--- src/rtl/acq_store_if.sv ---
// acq_store_if: record stream from the disc reader plus the acquisition RAM
// write port, bundled so acq_store_ctrl has one bus port.
//   WR_DATA/WR_STROBE : record and one-cycle valid from the reader
//   RAM_READY         : RAM owned by this block this cycle
//   RAM_ADDR/DATA/WE  : sequential word writes into acquisition RAM
// master = reader/RAM side, slave = acq_store_ctrl.
interface acq_store_if #(
  parameter int BITS      = 16,
  parameter int ADDR_BITS = 19
) ();
  logic [BITS-1:0]      WR_DATA;
  logic                 WR_STROBE;
  logic                 RAM_READY;
  logic [ADDR_BITS-1:0] RAM_ADDR;
  logic [BITS-1:0]      RAM_DATA;
  logic                 RAM_WE;

  modport master (output WR_DATA, WR_STROBE, RAM_READY,
                  input  RAM_ADDR, RAM_DATA, RAM_WE);
  modport slave  (input  WR_DATA, WR_STROBE, RAM_READY,
                  output RAM_ADDR, RAM_DATA, RAM_WE);
endinterface

--- src/rtl/acq_store_ctrl.sv ---
// acq_store_ctrl: takes the disc reader's record stream and stores it
// sequentially in acquisition RAM through a small FIFO that rides out
// periods where the host owns the RAM. Drives the reader's RUN and ends the
// acquisition on index count, RAM full, FIFO overrun or abort.
// Ports:
//   CLOCK, RESET_N          : clock, async active-low reset
//   START, ABORT            : one-cycle control pulses
//   START_ON_INDEX          : sampled at START, skip records until index flag
//   INDEX_LIMIT             : sampled at START, index edges before stop (0=off)
//   bus                     : record stream in, RAM write port out
//   ACQ_RUN, BUSY, DONE     : status; DONE sticky until next START
//   STOP_REASON             : 0 abort, 1 index, 2 RAM full, 3 overrun
module acq_store_ctrl #(
  parameter int BITS       = 16,
  parameter int ADDR_BITS  = 19,
  parameter int FIFO_DEPTH = 4
) (
  input  logic        CLOCK,
  input  logic        RESET_N,
  input  logic        START,
  input  logic        ABORT,
  input  logic        START_ON_INDEX,
  input  logic [7:0]  INDEX_LIMIT,
  acq_store_if.slave  bus,
  output logic        ACQ_RUN,
  output logic        BUSY,
  output logic        DONE,
  output logic [1:0]  STOP_REASON
);
  localparam int PW = $clog2(FIFO_DEPTH);
  localparam logic [PW:0] FULL_CNT = (PW+1)'(FIFO_DEPTH);

  typedef enum logic [2:0] {IDLE, WAIT_INDEX, ACQ, DRAIN, FINISHED} state_t;
  state_t state;

  logic [BITS-1:0]      fifo_mem [FIFO_DEPTH];
  logic [PW-1:0]        wr_ptr, rd_ptr;
  logic [PW:0]          fifo_cnt;
  logic [7:0]           idx_cnt, idx_limit, idx_next;
  logic                 prev_flag;
  logic                 we_q;
  logic [BITS-1:0]      data_q;
  logic [ADDR_BITS-1:0] addr_q;

  logic busy_st, fifo_empty, fifo_full, rec_flag, accept, pop_avail;
  logic overrun, push, pop, push_store, pop_mem, is_edge, idx_stop;
  logic wr_done, ram_full, drain_done;
  logic [BITS-1:0] pop_data;

  assign busy_st    = state inside {WAIT_INDEX, ACQ, DRAIN};
  assign fifo_empty = (fifo_cnt == '0);
  assign fifo_full  = (fifo_cnt == FULL_CNT);
  assign rec_flag   = bus.WR_DATA[BITS-1];
  assign accept     = bus.WR_STROBE &&
                      (state == ACQ || (state == WAIT_INDEX && rec_flag));
  // A pop this cycle frees a slot, so a full FIFO only overruns when the RAM
  // is unavailable.
  assign pop_avail  = busy_st && bus.RAM_READY;
  assign overrun    = accept && fifo_full && !pop_avail;
  assign push       = accept && !overrun;
  assign pop        = pop_avail && (!fifo_empty || push);
  // Empty FIFO: the incoming record goes straight to the write register.
  assign push_store = push && !(pop && fifo_empty);
  assign pop_mem    = pop && !fifo_empty;
  assign pop_data   = fifo_empty ? bus.WR_DATA : fifo_mem[rd_ptr];

  // The first flagged record in WAIT_INDEX is always an edge.
  assign is_edge  = accept && rec_flag && (state == WAIT_INDEX || !prev_flag);
  assign idx_next = (is_edge && idx_cnt != 8'hFF) ? idx_cnt + 8'd1 : idx_cnt;
  assign idx_stop = push && is_edge && idx_limit != 8'd0 && idx_next == idx_limit;

  // A registered write is held until RAM_READY so RAM_WE never fires while
  // the host owns the RAM.
  assign wr_done    = we_q && bus.RAM_READY;
  assign ram_full   = wr_done && (&addr_q);
  assign drain_done = (state == DRAIN) && fifo_empty && (!we_q || bus.RAM_READY);

  assign bus.RAM_WE   = wr_done;
  assign bus.RAM_ADDR = addr_q;
  assign bus.RAM_DATA = data_q;
  assign ACQ_RUN      = state inside {WAIT_INDEX, ACQ};
  assign BUSY         = busy_st;

  always_ff @(posedge CLOCK)
    if (push_store) fifo_mem[wr_ptr] <= bus.WR_DATA;

  always_ff @(posedge CLOCK or negedge RESET_N) begin
    if (!RESET_N) begin
      state       <= IDLE;
      wr_ptr      <= '0;
      rd_ptr      <= '0;
      fifo_cnt    <= '0;
      idx_cnt     <= '0;
      idx_limit   <= '0;
      prev_flag   <= 1'b0;
      we_q        <= 1'b0;
      data_q      <= '0;
      addr_q      <= '0;
      DONE        <= 1'b0;
      STOP_REASON <= '0;
    end else begin
      if (wr_done) addr_q <= addr_q + 1'b1;
      case (state)
        IDLE, FINISHED: begin
          if (START) begin
            addr_q      <= '0;
            idx_cnt     <= '0;
            idx_limit   <= INDEX_LIMIT;
            prev_flag   <= 1'b0;
            DONE        <= 1'b0;
            STOP_REASON <= '0;
            wr_ptr      <= '0;
            rd_ptr      <= '0;
            fifo_cnt    <= '0;
            state       <= START_ON_INDEX ? WAIT_INDEX : ACQ;
          end
        end
        default: begin
          if (accept) begin
            idx_cnt   <= idx_next;
            prev_flag <= rec_flag;
          end
          if (push_store) wr_ptr <= wr_ptr + 1'b1;
          if (pop_mem)    rd_ptr <= rd_ptr + 1'b1;
          if (push_store && !pop_mem)      fifo_cnt <= fifo_cnt + 1'b1;
          else if (!push_store && pop_mem) fifo_cnt <= fifo_cnt - 1'b1;
          if (pop) begin
            we_q   <= 1'b1;
            data_q <= pop_data;
          end else if (wr_done) begin
            we_q <= 1'b0;
          end

          // Priority: abort, RAM full, input-side stops, drain complete.
          if (ABORT || ram_full) begin
            wr_ptr      <= '0;
            rd_ptr      <= '0;
            fifo_cnt    <= '0;
            we_q        <= 1'b0;
            DONE        <= 1'b1;
            STOP_REASON <= ABORT ? 2'd0 : 2'd2;
            state       <= FINISHED;
          end else if (idx_stop || overrun) begin
            STOP_REASON <= overrun ? 2'd3 : 2'd1;
            state       <= DRAIN;
          end else if (drain_done) begin
            DONE  <= 1'b1;
            state <= FINISHED;
          end else if (state == WAIT_INDEX && push) begin
            state <= ACQ;
          end
        end
      endcase
    end
  end
endmodule

--- src/flat_wrapper.sv ---
// flat-port wrapper written by rule: the top's interface ports become plain ports
module acq_store_ctrl_flat 
#(
  parameter int BITS       = 16,
  parameter int ADDR_BITS  = 19,
  parameter int FIFO_DEPTH = 4
)
  (CLOCK, RESET_N, START, ABORT, START_ON_INDEX, INDEX_LIMIT, ACQ_RUN, BUSY, DONE, STOP_REASON, bus_WR_DATA, bus_WR_STROBE, bus_RAM_READY, bus_RAM_ADDR, bus_RAM_DATA, bus_RAM_WE);
  acq_store_if #(.BITS(BITS), .ADDR_BITS(ADDR_BITS)) bus_i ();
  input  logic CLOCK;
  input  logic RESET_N;
  input  logic START;
  input  logic ABORT;
  input  logic START_ON_INDEX;
  input  logic [7:0] INDEX_LIMIT;
  output logic ACQ_RUN;
  output logic BUSY;
  output logic DONE;
  output logic [1:0] STOP_REASON;
  input wire logic [$bits(bus_i.WR_DATA)-1:0] bus_WR_DATA;
  input wire logic [$bits(bus_i.WR_STROBE)-1:0] bus_WR_STROBE;
  input wire logic [$bits(bus_i.RAM_READY)-1:0] bus_RAM_READY;
  output wire logic [$bits(bus_i.RAM_ADDR)-1:0] bus_RAM_ADDR;
  output wire logic [$bits(bus_i.RAM_DATA)-1:0] bus_RAM_DATA;
  output wire logic [$bits(bus_i.RAM_WE)-1:0] bus_RAM_WE;
  assign bus_i.WR_DATA = bus_WR_DATA;
  assign bus_i.WR_STROBE = bus_WR_STROBE;
  assign bus_i.RAM_READY = bus_RAM_READY;
  assign bus_RAM_ADDR = bus_i.RAM_ADDR;
  assign bus_RAM_DATA = bus_i.RAM_DATA;
  assign bus_RAM_WE = bus_i.RAM_WE;
  acq_store_ctrl #(.BITS(BITS), .ADDR_BITS(ADDR_BITS), .FIFO_DEPTH(FIFO_DEPTH)) u_core (.CLOCK(CLOCK), .RESET_N(RESET_N), .START(START), .ABORT(ABORT), .START_ON_INDEX(START_ON_INDEX), .INDEX_LIMIT(INDEX_LIMIT), .bus(bus_i), .ACQ_RUN(ACQ_RUN), .BUSY(BUSY), .DONE(DONE), .STOP_REASON(STOP_REASON));
endmodule
--- config.mk ---
export PLATFORM = ihp-sg13g2
export DESIGN_NAME = acq_store_ctrl_flat
export DESIGN_NICKNAME = d
export VERILOG_FILES = /design/src/rtl/acq_store_if.sv /design/src/rtl/acq_store_ctrl.sv /design/src/flat_wrapper.sv
export SDC_FILE = /design/constraint.sdc
export NUM_CORES = 1
export LEC_CHECK = 0
export ABC_AREA = 1
export BUFFER_PORTS_ARGS = -buffer_cell sg13g2_buf_2
export CAP_MARGIN = 20
export CORE_UTILIZATION = 25
export CTS_BUF_LIST = sg13g2_buf_16
export DETAILED_ROUTE_END_ITERATION = 16
export PLACE_DENSITY = 0.45
export SYNTH_ARGS = -nofsm -noshare
export SYNTH_HDL_FRONTEND = slang
export SYNTH_SLANG_ARGS = --single-unit
--- constraint.sdc ---
create_clock -name CLOCK -period 1.6 [get_ports CLOCK]
set_clock_uncertainty 0.15 [all_clocks]
set_input_delay 0.08 -clock CLOCK [delete_from_list [all_inputs] [get_ports CLOCK]]
set_output_delay 0.08 -clock CLOCK [all_outputs]
set_load 0.02 [all_outputs]
# Yosys cells after proc, flatten, opt, wreduce, memory -nomap -nowiden

Memory sizes are Yosys's and may differ from the RTL's.
Index checks and enable logic that the tools add are counted.

Output and inout bits: 41
Word-level logic and storage cells: 135
Input bits: 31
Bits in registers: 66
Memories kept: 1
Bits in latches: 0
ROM bits: 0
RAM bits: 64

$mul: 0
Bitwise operators: 1
Reductions and logical operators: 62
Equality and inequality tests: 9
Order comparisons: 0
Add/subtract/negate cells: 6
Divide/modulo/power cells: 0
Muxes and demuxes: 44
Shifts and indexed selects: 0

Memory list:

| name            | depth | width | rd ports | clocked after memory_dff | wr ports | RTL line             | RTL |
|---|---|---|---|---|---|---|---|
| u_core.fifo_mem | 4     | 16    | 1        | 0                        | 1        | acq_store_ctrl.sv:36 | `logic [BITS-1:0] fifo_mem [FIFO_DEPTH];` |

Operators by type and width:

| kind                    | number |
|---|---|
| $mux W19                | 3 |
| $mux W3                 | 11 |
| $mux W8                 | 4 |
| $mux W2                 | 13 |
| $logic_and A1 B1 Y1     | 23 |
| $add A19 B1 Y19 const B | 1 |
| $reduce_and A19 Y1      | 1 |
| $reduce_and A2 Y1       | 9 |
| $reduce_bool A3 Y1      | 6 |
| $mux W16                | 1 |
| $mux W1                 | 12 |
| $add A8 B1 Y8 const B   | 1 |
| $eq A8 B8 Y1            | 1 |
| $logic_not A1 Y1        | 8 |
| $ne A8 B8 Y1 const B    | 1 |
| $reduce_bool A8 Y1      | 1 |
| $eq A3 B2 Y1 const B    | 2 |
| $eq A3 B3 Y1 const B    | 2 |
| $logic_not A3 Y1        | 2 |
| $logic_or A1 B1 Y1      | 6 |
| $reduce_bool A5 Y1      | 1 |
| $add A2 B1 Y2 const B   | 2 |
| $reduce_bool A2 Y1      | 2 |
| $reduce_bool A4 Y1      | 1 |
| 8 further kinds         | 8 |

# Depth between registers and ports, before layout

Gate-level depths: netlist of run 1.

Word-level depth: 19
Gate-level depth with buffers: 20
Mapped depth without buffers: 20

# Worst setup path after synthesis of run 1

No wires, ideal clock.

Path type: reg-to-reg
Start: register u_core.state[2]
End: register u_core.state[0]
Period minus slack after synthesis: 1.874 ns
Arrival time: 1.607 ns
Setup time: 0.117 ns
Slack: -0.274 ns
Data required time: 1.333 ns
Path buffers: 1
Cell stages (with the launch flop): 18
Cells stage by stage: dfrbpq_1 > inv_4 > nand3_1 > nand2_2 > nor2b_2 > buf_8 > nand4_1 > nor2_2 > nand3_1 > nand2_2 > nand2_2 > nand2_2 > nand2_2 > nand3_1 > nand3_1 > nor2b_2 > nand2_1 > nand2_1

Cells in the longest elaborated chain, start to end: 15
Elaborated cells between the ends (all ways): 36
Those cells by class: eq/ne: 6; mux: 5; reduce/logical: 25

Ends and longest elaborated chain:

| what                                                             | RTL line              | RTL |
|---|---|---|
| start, declared                                                  | acq_store_ctrl.sv:34  | `state_t state;` |
| start signal, assigned                                           | acq_store_ctrl.sv:115 | `state <= START_ON_INDEX ? WAIT_INDEX : ACQ;` |
| parallel branches: the longest is 15 deep, another holds $mux W8 | n/a                   |  |

Parallel ways; which one is timed is not known.
A chain may end at the register's enable or synchronous reset.

# Final worst setup path of run 1

Start: register u_core.state[1]
End: register u_core.STOP_REASON[0]

Cells in the longest elaborated chain, start to end: 14
Elaborated cells between the ends (all ways): 30
Those cells by class: eq/ne: 6; mux: 2; reduce/logical: 22

Ends and longest elaborated chain:

| what                                                             | RTL line              | RTL |
|---|---|---|
| parallel branches: the longest is 14 deep, another holds $mux W8 | n/a                   |  |
| end signal, assigned                                             | acq_store_ctrl.sv:141 | `STOP_REASON <= ABORT ? 2'd0 : 2'd2;` |
| end signal, assigned                                             | acq_store_ctrl.sv:144 | `STOP_REASON <= overrun ? 2'd3 : 2'd1;` |
| end, declared                                                    | acq_store_ctrl.sv:28  | `output logic [1:0] STOP_REASON` |

Parallel ways; which one is timed is not known.

==> reports/qor.log, run 1 <==
qor: timing.relSlewSlack 87.97%
qor: logic_synthesis.netlist_area 0.01159 mm2
qor: floorplanning.dieHeight 250.3 um
qor: routing.metal2Wirelength 13.39 mm
qor: power_and_ir_drop.p_leak 1855 nW
qor: place.dp_hpwl 18.24 mm
qor: logic_synthesis.proportion_of_synthesized_chip_area_in_sequential_cells 54.95%
qor: timing.report.final.slew_viol_count 0
qor: layout.fill_cells 2867
qor: worst_setup_path.max_stage_delay 0.19 ns
qor: worst_setup_path.timing.critical_path.required 1.61 ns
qor: logic_synthesis.synth.distinct_cells 32
qor: status.run_status finished with violations
qor: clock_network.clk_path_buf_depth 3
qor: floorplanning.die_area 0.06266 mm2
qor: clock_network.tritoncts_clock_tree built
qor: global_route.grt.total_usage 5.420%
qor: layout.n_antenna_cell 0
qor: timing.clock.fmax 520.4 MHz
qor: run.max_cap_viol_count 0
qor: logic_synthesis.synth_cells 751
qor: global_route.grt.overflow.total 0
qor: worst_setup_path.cp_max_fo 4
qor: floorplanning.num_rows 56
qor: routing.post_route_ant_nets 0
qor: routing.post_drt_wl_per_cell 21.93 um
qor: routing.drc_errors_left 0
qor: timing.finalSetupViolations 82
qor: worst_setup_path.worstPathBufferInverterCount 4
qor: timing.rsz0062_at_grt yes
qor: clock_network.clock-root-buffer sg13g2_buf_16
qor: floorplanning.standard_cell_core_area 0.04552 mm2
qor: clock_network.tritoncts.num_buffers 49
qor: layout.drive_above_1_share 25.87%
qor: worst_setup_path.path_cells inv_2 -> nand3_1 -> a21oi_2 -> inv_2 -> nor3_2 -> nand3_1 -> buf_2 -> nand2_2 -> nand2_2 -> nand2_2 -> nand2_2 -> nor2_2 -> nand3_1 -> nand3_1 -> buf_1 -> o21ai_1
qor: clock_network.clkSlewWorstSetupHoldPaths 0.02 ns
qor: timing.final_critical_path_required_period 1.922 ns
qor: clock_network.cts.sink_count 130
qor: worst_setup_path.critical-path-slowest-cell sg13g2_dfrbpq_2
qor: logic_synthesis.synth_area_leaders sg13g2_dfrbpq_1, sg13g2_o21ai_1, sg13g2_nand2_1, sg13g2_inv_1, sg13g2_nand3_1
qor: floorplanning.initial_utilization 25.46%
qor: floorplanning.n_tap_cell 0
qor: routing.vias 5886
qor: routing.routed_via_density 5.127
qor: global_route.antenna_found_initial 0
qor: worst_setup_path.critical_path.endpoint_type flop
qor: worst_setup_path.critPathKind flop to flop
qor: clock_network.cts.htree.levels 5
qor: status.violations max-fanout violations, negative setup slack
qor: place.gpl.final_weighted_congestion 0.4994
qor: routing.first_pass_iters 4
qor: clock_network.worst_skew_pair.late_latency 0.29 ns
qor: floorplanning.die_width 250.3 um
qor: power_and_ir_drop.vdd.ir_drop.worst 0.02257 V
qor: logic_synthesis.synthesis.yosys.warnings 1
qor: timing.final_hold_viol_count 0
qor: floorplanning.ios 72
qor: routing.metal4RoutedLength 115 um
qor: worst_hold_path.hp-class primary input to flop
qor: place.portBuffers 71
qor: layout.flow.area_growth_from_synthesis 55.18%
qor: timing.final.period_utilization 120.1%
qor: worst_setup_path.critical-path-top-delay-family simple AND/OR/NAND/NOR gates
qor: global_route.number_of_global_route_vias_before_repair 6264
qor: timing.worst_slew_pin_slew 0.3017 ns
qor: global_route.grt_pass1_wl 39.35 mm
qor: layout.num-nets-final 1175
qor: logic_synthesis.avgSynthCellArea 15.43 um2
qor: power_and_ir_drop.power_density 820.5 mW/mm2
qor: timing.number_of_max_fanout_violations_in_the_final_report 1
qor: routing.dr_wl_metal3 11.67 mm
qor: worst_setup_path.arrival 1.93 ns
qor: worst_setup_path.startpoint_type flop
qor: routing.drt_first_iter_violations 152
qor: layout.finalCoreUtilization 39.51%
qor: logic_synthesis.synthFlopType sg13g2_dfrbpq_1
qor: routing.postRouteWirelength 25.17 mm
qor: logic_synthesis.synth.top_cell.area_share 54.95%
qor: global_route.largest_net_degree_at_the_start_of_global_routing 17
qor: logic_synthesis.ys_seq_elements 130
qor: timing.finalWorstSetupSlack -0.3216 ns
qor: logic_synthesis.synthDominantAreaCellType sg13g2_dfrbpq_1
qor: power_and_ir_drop.p_total 14.76 mW
## layout by cell type (no fill, tap or decap), types with 5 or more instances in the layout
| cell | synthesis | routed |
|---|---|---|
| sg13g2_o21ai_1 | 143 | 143 |
| sg13g2_buf_1 | 30 | 143 |
| sg13g2_dfrbpq_1 | 130 | 123 |
| sg13g2_nand2_1 | 138 | 100 |
| sg13g2_buf_2 | 1 | 95 |
| sg13g2_inv_1 | 99 | 94 |
| sg13g2_tiehi | 1 | 64 |
| sg13g2_buf_16 | 0 | 61 |
| sg13g2_nand2_2 | 15 | 53 |
| sg13g2_nand3_1 | 37 | 37 |
| sg13g2_a21oi_1 | 36 | 34 |
| sg13g2_buf_8 | 1 | 31 |
| sg13g2_dlygate4sd3_1 | 0 | 28 |
| sg13g2_nor2_1 | 36 | 26 |
| sg13g2_mux2_1 | 16 | 16 |
| sg13g2_nor2_2 | 4 | 14 |
| sg13g2_inv_2 | 3 | 12 |
| sg13g2_nor3_1 | 15 | 10 |
| sg13g2_nand4_1 | 10 | 10 |
| sg13g2_nor2b_2 | 5 | 8 |
| sg13g2_nor3_2 | 2 | 7 |
| sg13g2_dfrbpq_2 | 0 | 7 |
| sg13g2_nor2b_1 | 8 | 5 |
## final timing paths
kind / start / endpoint / slack, ns / cells past startpoint
max: u_core.state[1]$_DFFE_PN0P_ / u_core.STOP_REASON[0]$_DFFE_PN0P_ / -0.32 / 16
min reg2reg: u_core.fifo_mem[0][10]$_DFFE_PP_ / u_core.fifo_mem[0][10]$_DFFE_PP_ / 0.13 / 2
min in group asynchronous: RESET_N / u_core.bus.RAM_DATA[13]$_DFFE_PN0P_ / 0.29 / 2
max in group asynchronous: RESET_N / u_core.idx_cnt[6]$_DFFE_PN0P_ / 0.60 / 5
min: bus_WR_DATA[15] / u_core.fifo_mem[3][15]$_DFFE_PP_ / 0.08 / 4
max reg2reg: u_core.state[1]$_DFFE_PN0P_ / u_core.STOP_REASON[0]$_DFFE_PN0P_ / -0.32 / 16
## cells in the mapped netlist (2+ instances only)
| cell | count |
|---|---|
| sg13g2_nor2_2 | 4 |
| sg13g2_buf_1 | 30 |
| sg13g2_inv_1 | 99 |
| sg13g2_o21ai_1 | 143 |
| sg13g2_nor2b_1 | 8 |
| sg13g2_nor3_1 | 15 |
| sg13g2_a21oi_1 | 36 |
| sg13g2_nand4_1 | 10 |
| sg13g2_nand2b_1 | 2 |
| sg13g2_mux2_1 | 16 |
| sg13g2_xnor2_1 | 4 |
| sg13g2_nand2_1 | 138 |
| sg13g2_nand2_2 | 15 |
| sg13g2_a22oi_1 | 2 |
| sg13g2_nor2_1 | 36 |
| sg13g2_and3_1 | 3 |
| sg13g2_dfrbpq_1 | 130 |
| sg13g2_nor3_2 | 2 |
| sg13g2_nand3_1 | 37 |
| sg13g2_xor2_1 | 2 |
| sg13g2_a221oi_1 | 2 |
| sg13g2_inv_2 | 3 |
| sg13g2_nor2b_2 | 5 |
## repair_timing
| item | CTS | global route |
|---|---|---|
| resized for setup | 64 | 92 |
| setup endpoints to repair | 82 | 115 |
| setup buffers | 56 | 24 |
| hold buffers | 28 | 0 |
| pin swaps | 25 | 29 |
| hold endpoints to repair | 84 | 0 |
## state kept, by name, summed over array words and instances (netlist names)
register             count
u_core.fifo_mem         64
u_core.bus.RAM_ADDR     19
u_core.bus.RAM_DATA     16
u_core.idx_cnt           8
u_core.idx_limit         8
u_core.fifo_cnt          3
u_core.state             3
u_core.STOP_REASON       2
u_core.rd_ptr            2
u_core.wr_ptr            2
u_core.DONE              1
u_core.prev_flag         1
u_core.we_q              1
## kinds of logic (layout without fill, tap and decap cells)
family,Yosys count,count (layout),share of synthesized area (%)
mux,16,16,2.505
buf+inv,136,470,7.217
simple gates,277,277,19.83
other cells,1,64,0.06262
flops,130,130,54.95
xor+xnor,6,6,0.7514
compound gates,185,185,14.68
## through the flow
stage	instance area (um2)	setup slack, ns	cells	hold slack [ns]	setup TNS [ns]
global placement	13960	-0.2501	1016	0.09882	-10.79
global route	17990	-0.4805	1148	0.05315	-17.73
detailed placement	13970	-0.2771	1018	0.1032	-13.29
floorplan	12140	-0.2656	814	0.01303	-1.409
finish	17990	-0.3216	1148	0.08396	-9.744
CTS	17430	-0.2970	1152	0.02488	-10.47
## power by group
part	switching [mW]	internal (mW)
logic	1.75	1.39
clock network	1.50	4.44
registers	0.253	5.42
## tightest hold or removal path, delay by kind of cell
kind / cells / cell delay (ns)
buffers and inverters: 3 / 0.28
AO/OA/AOI/OAI: 1 / 0.10
## per-layer routing
| metal | track usage (%) | share of wire, % |
|---|---|---|
| Metal4 | 0 | 0.46 |
| Metal2 | 12.45 | 53 |
| Metal3 | 9.468 | 46 |
| Metal5 | 0 | 0 |
## cell type report
class                   instances  area (um2)  area share [%]
flip-flops and latches        130        6381           35.48
multi-input cells             484        4610           25.63
repair buffers                312        3676           20.44
clock buffers                  49        2223           12.36
inverters                     103       598.8           3.329
tie cells                      64       464.5           2.582
clock inverters                 6       32.66          0.1816
(Power assumes the default switching activity.)
==> run 2: changes to the inputs <==
--- a/config.mk
+++ b/config.mk
@@ -12,6 +12,8 @@
 export CTS_BUF_LIST = sg13g2_buf_16
 export DETAILED_ROUTE_END_ITERATION = 16
 export PLACE_DENSITY = 0.45
+export SETUP_SLACK_MARGIN = 0.4
+export SLEW_MARGIN = 10
 export SYNTH_ARGS = -nofsm -noshare
 export SYNTH_HDL_FRONTEND = slang
 export SYNTH_SLANG_ARGS = --single-unit
==> run 2 against run 1 <==
- the run still ends with max-fanout violations, negative setup slack unresolved
- die area stayed put
- worst hold slack worse by 0.049 ns
- largest power group unchanged
- sequential share of layout area is 0.75 points lower
- critical path depth is 2 higher
- power is 1.3% higher
- combinational power is 6.7% higher
- cell count is 2.7% higher
- flip-flop and latch count stayed put
- sequential power hardly changed
- critical endpoint is now u_core.state[1]$_DFFE_PN0P_
- maximum frequency is 3.0% lower
- final area is 2.1% higher
- clock power is 0.7% lower
==> reports/qor.log, run 2 (synthesis results as in run 1) <==
qor: timing.clock.fmax 504.9 MHz [-3.0%]
qor: layout.layout.cells.most_common sg13g2_buf_1
qor: routing.post_route_ant_nets 0 [unchanged]
qor: global_route.grt.total_usage 5.380% [-0.040 points]
qor: clock_network.tritoncts.num_buffers 49 [unchanged]
qor: global_route.grt_pass1_wl 39.10 mm [-0.62%]
qor: timing.number_of_max_fanout_violations_in_the_final_report 1 [unchanged]
qor: timing.worst_slew_pin_slew 0.2747 ns [-0.02696 ns]
qor: power_and_ir_drop.p_total 14.94 mW [+1.3%]
qor: routing.vias 6031 [+2.5%]
qor: place.dp_hpwl 18.50 mm [+1.4%]
qor: power_and_ir_drop.power_density 813.7 mW/mm2 [-0.82%]
qor: power_and_ir_drop.switchingPower 3.511 mW [+0.19%]
qor: routing.drt_first_iter_violations 148 [-2.6%]
qor: layout.n_antenna_cell 0 [unchanged]
qor: power_and_ir_drop.vdd.ir_drop.worst 0.01335 V [-41%]
qor: power_and_ir_drop.power_frac_seq 38.1% [-0.4 points]
qor: layout.largest_register_ff_count 64 [unchanged]
qor: timing.rsz0062_at_grt yes
qor: worst_setup_path.reg2reg_to u_core.state[1]$_DFFE_PN0P_
qor: layout.area_used_by_sequential_logic_in_the_layout 0.006378 mm2 [about the same]
qor: clock_network.worst_skew_pair.late_latency 0.28 ns [about the same]
qor: floorplanning.num_rows 56 [unchanged]
qor: layout.drive_above_1_share 27.14% [+1.3 points]
qor: layout.regMostFlops u_core.fifo_mem
qor: power_and_ir_drop.share_of_total_power_in_the_clock_network 39.5% [-0.7 points]
qor: routing.post_drt_wl_per_cell 21.41 um [-2.3%]
qor: clock_network.tritoncts_clock_tree built
qor: worst_setup_path.worst_r2r_path_depth 18 [+2]
qor: worst_hold_path.hp-class primary input to async pin
qor: worst_setup_path.crit-reg2reg-launch u_core.state[1]$_DFFE_PN0P_
qor: global_route.largest_net_degree_at_the_start_of_global_routing 17 [unchanged]
qor: layout.fill_cells 2835 [-1.1%]
qor: global_route.number_of_global_route_vias_before_repair 6311 [+0.75%]
qor: timing.relSlewSlack 89.04% [+1.1 points]
qor: clock_network.clkSlewWorstSetupHoldPaths 0.02 ns [about the same]
qor: worst_setup_path.setup.worst_path.end u_core.state[1]$_DFFE_PN0P_
qor: floorplanning.die_width 250.3 um [unchanged]
qor: worst_setup_path.startpoint_type flop
qor: floorplanning.initial_utilization 25.46% [unchanged]
qor: worst_setup_path.arrival 2.00 ns [+0.07 ns]
qor: timing.finalWorstSetupSlack -0.3807 ns [-0.05908 ns]
qor: layout.num-nets-final 1208 [+2.8%]
qor: layout.multi_input_area 0.004668 mm2 [+1.3%]
qor: routing.metal4RoutedLength 270 um [+130%]
qor: global_route.grt.overflow.total 0 [unchanged]
qor: clock_network.clock-root-buffer sg13g2_buf_16
qor: power_and_ir_drop.p_sw_share 23.50% [-0.25 points]
qor: status.violations max-fanout violations, negative setup slack
qor: power_and_ir_drop.p_leak 1842 nW [-0.70%]
qor: routing.first_pass_iters 4 [unchanged]
qor: layout.finalCoreUtilization 40.34% [+0.83 points]
qor: power_and_ir_drop.comb_power_share 22.4% [+1.1 points]
qor: status.run_status finished with violations
qor: clock_network.cts.htree.levels 5 [unchanged]
qor: place.portBuffers 71 [unchanged]
qor: worst_setup_path.critical_path.endpoint_type flop
qor: routing.metal2Wirelength 13.49 mm [+0.77%]
qor: floorplanning.n_tap_cell 0 [unchanged]
qor: routing.routed_via_density 5.115 [-0.23%]
qor: floorplanning.ios 72 [unchanged]
qor: floorplanning.dieHeight 250.3 um [unchanged]
qor: run.max_cap_viol_count 0 [unchanged]
qor: layout.flow.area_growth_from_synthesis 58.42%
qor: routing.postRouteWirelength 25.25 mm [+0.30%]
qor: clock_network.cts.sink_count 130 [unchanged]
qor: worst_setup_path.ff2ff_setup_slack -0.38 ns [-0.06 ns]
qor: place.gpl.final_weighted_congestion 0.4934 [-1.2%]
qor: global_route.antenna_found_initial 0 [unchanged]
qor: timing.final.period_utilization 123.8% [+3.7 points]
qor: timing.report.final.slew_viol_count 0 [unchanged]
qor: timing.final_hold_viol_count 0 [unchanged]
qor: routing.drc_errors_left 0 [unchanged]
qor: power_and_ir_drop.power.internal 11.43 mW [+1.6%]
qor: timing.finalSetupViolations 87 [+6.1%]
qor: clock_network.clk_path_buf_depth 3 [unchanged]
qor: floorplanning.die_area 0.06266 mm2 [unchanged]
qor: worst_setup_path.critPathKind flop to flop
qor: worst_setup_path.timing.critical_path.required 1.62 ns [about the same]
qor: routing.dr_wl_metal3 11.49 mm [-1.6%]
qor: layout.commonest_cells_after_routing_fill_and_taps_aside sg13g2_buf_1, sg13g2_o21ai_1, sg13g2_dfrbpq_1, sg13g2_buf_2, sg13g2_nand2_1
qor: timing.hold_slack_final 0.03521 ns [-0.04875 ns]
qor: worst_setup_path.critical_path.startpoint u_core.state[1]$_DFFE_PN0P_
qor: floorplanning.standard_cell_core_area 0.04552 mm2 [unchanged]
qor: worst_setup_path.cp_max_fo 4 [unchanged]
qor: timing.final_critical_path_required_period 1.981 ns [+0.05908 ns]
run 2: critical path, cell delays in order (launching register included):
cell and delay, ns:
sg13g2_dfrbpq_2 0.19, sg13g2_inv_2 0.03, sg13g2_nand3_1 0.10, sg13g2_buf_4 0.11
sg13g2_buf_8 0.07, sg13g2_a21oi_2 0.10, sg13g2_inv_2 0.04, sg13g2_nor3_2 0.14
sg13g2_nand4_1 0.19, sg13g2_buf_1 0.13, sg13g2_nand2_2 0.04, sg13g2_nand2_1 0.05
sg13g2_nand2_1 0.05, sg13g2_nor2_2 0.04, sg13g2_nand3_1 0.06, sg13g2_nand3_1 0.15
sg13g2_nor2b_2 0.11, sg13g2_nand2_1 0.07, sg13g2_nand2_1 0.04
run 2: how the worst min path moves through the flow:
stage	startpoint	endpoint	slack, ns	depth (start not counted)
finish	RESET_N	u_core.bus.RAM_ADDR[14]$_DFF_PN0_	0.04	2
global route	RESET_N	u_core.bus.RAM_ADDR[11]$_DFF_PN0_	0.04	2
CTS	bus_WR_STROBE	u_core.idx_cnt[6]$_DFFE_PN0P_	-0.02	6
detailed placement	INDEX_LIMIT[4]	u_core.idx_limit[4]$_DFFE_PN0P_	0.1	3
global placement	INDEX_LIMIT[4]	u_core.idx_limit[4]$_DFFE_PN0P_	0.1	3
floorplan	START	u_core.bus.RAM_ADDR[8]$_DFF_PN0_	0.01	1
run 2: metal layers:
| metal | vias to the layer above | track usage, % | share of wire (%) |
|---|---|---|---|
| Metal3 | 51 | 9.133 | 45 |
| Metal1 | 3360 | - | - |
| Metal4 | 0 | 0 | 1.1 |
| Metal5 | - | 0 | 0 |
| Metal2 | 2620 | 12.70 | 53 |
run 2: final cells by class:
class	instances	share of cell area [%]
Multi-Input combinational cell	484	25.42
Timing Repair Buffer	345	21.79
Clock inverter	4	0.1186
Sequential cell	130	34.73
Tie cell	64	2.530
Inverter	103	3.300
Clock buffer	49	12.10
run 2: power groups by stage:
stage,registers (mW),logic (mW),clock network (mW)
floorplan,5.77,1.63,0
global placement,5.72,2.80,0
detailed placement,5.71,2.81,0
CTS,5.69,3.02,5.95
global route,5.75,3.75,6.12
finish,5.69,3.35,5.90
run 2: metrics by stage:
step / setup WS [ns] / area [um2] / TNS, ns / std cells
finish: -0.3807 / 18360 / -13.24 / 1179
global route: -0.5390 / 18360 / -22.87 / 1179
CTS: -0.2619 / 17240 / -8.321 / 1154
detailed placement: -0.2667 / 14030 / -11.31 / 1024
global placement: -0.2391 / 14030 / -9.730 / 1024
floorplan: -0.2654 / 12200 / -1.483 / 814
run 2: what timing repair did:
item | 4_1_cts | 5_1_grt
resized for setup | 41 | 126
endpoints found under the setup margin | 129 | 131
setup buffers | 51 | 25
pin swaps | 22 | 32
hold buffers | 26 | 0
hold endpoints to repair | 80 | 0
==> run 3: changes to the inputs <==
--- a/config.mk
+++ b/config.mk
@@ -8,11 +8,12 @@
 export ABC_AREA = 1
 export BUFFER_PORTS_ARGS = -buffer_cell sg13g2_buf_2
 export CAP_MARGIN = 20
-export CORE_UTILIZATION = 25
+export CORE_UTILIZATION = 53
 export CTS_BUF_LIST = sg13g2_buf_16
+export CTS_CLUSTER_SIZE = 5
 export DETAILED_ROUTE_END_ITERATION = 16
-export PLACE_DENSITY = 0.45
-export SETUP_SLACK_MARGIN = 0.4
+export PLACE_DENSITY = 0.81
+export SETUP_SLACK_MARGIN = 0.02
 export SLEW_MARGIN = 10
 export SYNTH_ARGS = -nofsm -noshare
 export SYNTH_HDL_FRONTEND = slang
==> run 3 against run 2 <==
- via count rose by 19%
- highest routed layer is now Metal5
- sequential share of layout area rose by 0.78 points
- cell count fell by 2.6%
- the flow still finishes with violations (max-fanout violations, negative setup slack)
- clock power rose by 2%
- largest power group unchanged
- combinational power rose by 3%
- register-to-register slack got worse by 0.13 ns
- clock-buffer cell count did not move
- critical path depth fell by 2
- non-clock buffer count fell by 33
- worst hold slack improved by 0.016 ns
- utilization rose by 45 points
- maximum frequency fell by 6.0%
==> reports/qor.log, run 3 (synthesis results as in run 1) <==
qor: power_and_ir_drop.p_total 15.22 mW [+1.8%]
qor: status.violations max-fanout violations, negative setup slack
qor: global_route.largest_net_degree_at_the_start_of_global_routing 17 [unchanged]
qor: layout.flow.area_growth_from_synthesis 54.96%
qor: timing.rsz0062_at_grt yes
qor: clock_network.clk_path_buf_depth 3 [unchanged]
qor: routing.post_route_ant_nets 0 [unchanged]
qor: floorplanning.ios 72 [unchanged]
qor: layout.stdcell_area 0.01796 mm2 [-2.2%]
qor: layout.drive_above_1_share 25.70% [-1.4 points]
qor: layout.finalCoreUtilization 84.85% [+45 points]
qor: place.dp_hpwl 16.59 mm [-10%]
qor: routing.vias 7201 [+19%]
qor: timing.report.final.slew_viol_count 0 [unchanged]
qor: routing.routed_via_density 6.273 [+23%]
qor: layout.num-nets-final 1175 [-2.7%]
qor: place.portBuffers 71 [unchanged]
qor: timing.setup_total_negative_slack -30.65 ns [-17.41 ns]
qor: power_and_ir_drop.power_density 847.2 mW/mm2 [+4.1%]
qor: routing.drt_first_iter_violations 636 [+330%]
qor: clock_network.worst_skew_pair.late_latency 0.29 ns [about the same]
qor: global_route.grt.overflow.total 0 [unchanged]
qor: routing.post_drt_wl_per_cell 28.59 um [+33%]
qor: worst_hold_path.hp-class primary input to flop
qor: worst_setup_path.arrival 2.10 ns [+0.10 ns]
qor: timing.number_of_max_fanout_violations_in_the_final_report 1 [unchanged]
qor: timing.hold_slack_final 0.05127 ns [+0.01606 ns]
qor: worst_setup_path.critical_path.endpoint_type flop
qor: routing.drc_errors_left 0 [unchanged]
qor: timing.final_hold_viol_count 0 [unchanged]
qor: timing.finalWorstSetupSlack -0.5070 ns [-0.1263 ns]
qor: timing.final_critical_path_required_period 2.107 ns [+0.1263 ns]
qor: floorplanning.initial_utilization 54.76% [+29 points]
qor: global_route.grt_pass1_wl 43.06 mm [+10%]
qor: floorplanning.die_area 0.03345 mm2 [-47%]
qor: floorplanning.num_rows 38 [-32%]
qor: layout.layout.cells.most_common sg13g2_o21ai_1
qor: global_route.number_of_global_route_vias_before_repair 6537 [+3.6%]
qor: clock_network.cts.sink_count 130 [unchanged]
qor: power_and_ir_drop.p_leak 415.3 nW [-77%]
qor: floorplanning.die_width 182.9 um [-27%]
qor: global_route.grt.total_usage 11.13% [+5.7 points]
qor: routing.postRouteWirelength 32.82 mm [+30%]
qor: layout.largest_register_ff_count 64 [unchanged]
qor: clock_network.clock-root-buffer sg13g2_buf_16
qor: status.run_status finished with violations
qor: routing.dr_wl_metal3 12.12 mm [+5.5%]
qor: floorplanning.n_tap_cell 0 [unchanged]
qor: run.max_cap_viol_count 0 [unchanged]
qor: routing.metal4RoutedLength 3.169 mm [+1100%]
qor: clock_network.cts.htree.levels 5 [unchanged]
qor: floorplanning.standard_cell_core_area 0.02117 mm2 [-53%]
qor: clock_network.clkSlewWorstSetupHoldPaths 0.02 ns [about the same]
qor: layout.commonest_cells_after_routing_fill_and_taps_aside sg13g2_o21ai_1, sg13g2_buf_1, sg13g2_dfrbpq_1, sg13g2_nand2_1
qor: timing.relSlewSlack 90.33% [+1.3 points]
qor: timing.finalSetupViolations 100 [+15%]
qor: clock_network.tritoncts.num_buffers 49 [unchanged]
qor: global_route.antenna_found_initial 0 [unchanged]
qor: routing.first_pass_iters 7 [+3]
qor: layout.regMostFlops u_core.fifo_mem
qor: worst_setup_path.startpoint_type flop
qor: worst_setup_path.critPathKind flop to flop
qor: clock_network.tritoncts_clock_tree built
qor: power_and_ir_drop.vdd.ir_drop.worst 0.01077 V [-19%]
qor: timing.clock.fmax 474.6 MHz [-6.0%]
qor: worst_setup_path.timing.critical_path.required 1.59 ns [-0.03 ns]
qor: place.gpl.final_weighted_congestion 0.5268 [+6.8%]
qor: layout.n_antenna_cell 0 [unchanged]
qor: timing.final.period_utilization 131.7% [+7.9 points]
qor: timing.worst_slew_pin_slew 0.2426 ns [-0.03214 ns]
qor: place.placed_standard_cell_area 0.01383 mm2 [-1.4%]
qor: worst_setup_path.cp_max_fo 3 [-1]
qor: floorplanning.dieHeight 182.9 um [-27%]
qor: routing.metal2Wirelength 17.48 mm [+30%]
## run 3: cell types whose count changed in the layout (fill, tap and decap cells not counted), sizes merged
cell,change
dlygate4sd3,+2
inv,+2
buf,-35
## run 3: metrics by stage
step,setup slack [ns],cells
after CTS,-0.3216,1125
after global routing,-0.6663,1148
after detailed placement,-0.3257,1011
final,-0.5070,1148
after floorplan,-0.2656,814
after global placement,-0.1876,1011
## run 3: per-layer routing
layer / part of all wire (%) / global-route usage (%) / vias to the layer above
Metal1: - / - / 3296
Metal2: 53 / 30.28 / 3406
Metal3: 37 / 15.23 / 488
Metal4: 9.7 / 0.8330 / 11
Metal5: 0.15 / 0 / -
## run 3: power breakdown
group	internal [mW]	switching (mW)
registers	5.42	0.322
clock network	4.44	1.58
logic	1.43	2.03
total	11.3	3.92
## run 3: worst max-delay path, stage by stage (launching register included)
cell and delay, ns:
sg13g2_dfrbpq_2 0.19, sg13g2_inv_2 0.05, sg13g2_nand3_1 0.11, sg13g2_buf_4 0.12, sg13g2_nand2_2 0.05, sg13g2_nor2b_2 0.11, sg13g2_nand4_1 0.19, sg13g2_nor2_2 0.10
sg13g2_buf_1 0.08, sg13g2_nand3_1 0.08, sg13g2_nand2_2 0.06, sg13g2_xnor2_1 0.13, sg13g2_nor2_2 0.06, sg13g2_nand3_1 0.07, sg13g2_nand3_1 0.18, sg13g2_buf_1 0.11
sg13g2_o21ai_1 0.11
## run 3: repair_timing
item                                    CTS  global route
hold endpoints to repair                 83             0
setup buffers                            33            34
pin swaps                                29            29
gates resized for setup                  33           117
endpoints found under the setup margin  100           110
hold buffers                             28             0
## run 3: worst paths after layout
check	start	endpoint	slack (ns)	cells after the start
max in group asynchronous	RESET_N	u_core.idx_limit[5]$_DFFE_PN0P_	0.50	4
setup / recovery	u_core.state[0]$_DFFE_PN0P_	u_core.STOP_REASON[1]$_DFFE_PN0P_	-0.51	16
min in group asynchronous	RESET_N	u_core.bus.RAM_ADDR[11]$_DFF_PN0_	0.26	2
hold / removal	bus_RAM_READY	u_core.bus.RAM_ADDR[0]$_DFF_PN0_	0.05	7
setup reg to reg	u_core.state[0]$_DFFE_PN0P_	u_core.STOP_REASON[1]$_DFFE_PN0P_	-0.51	16
hold reg to reg	u_core.fifo_mem[0][4]$_DFFE_PP_	u_core.fifo_mem[0][4]$_DFFE_PP_	0.13	2
## run 3: final cells by class
type	count	area [um2]
Clock inverter	6	32.66
Tie cell	64	464.5
Clock buffer	49	2223
Sequential cell	130	6378
Timing Repair Buffer	312	3658
Inverter	103	595.1
Fill cell	569	3206
Multi-Input combinational cell	484	4610
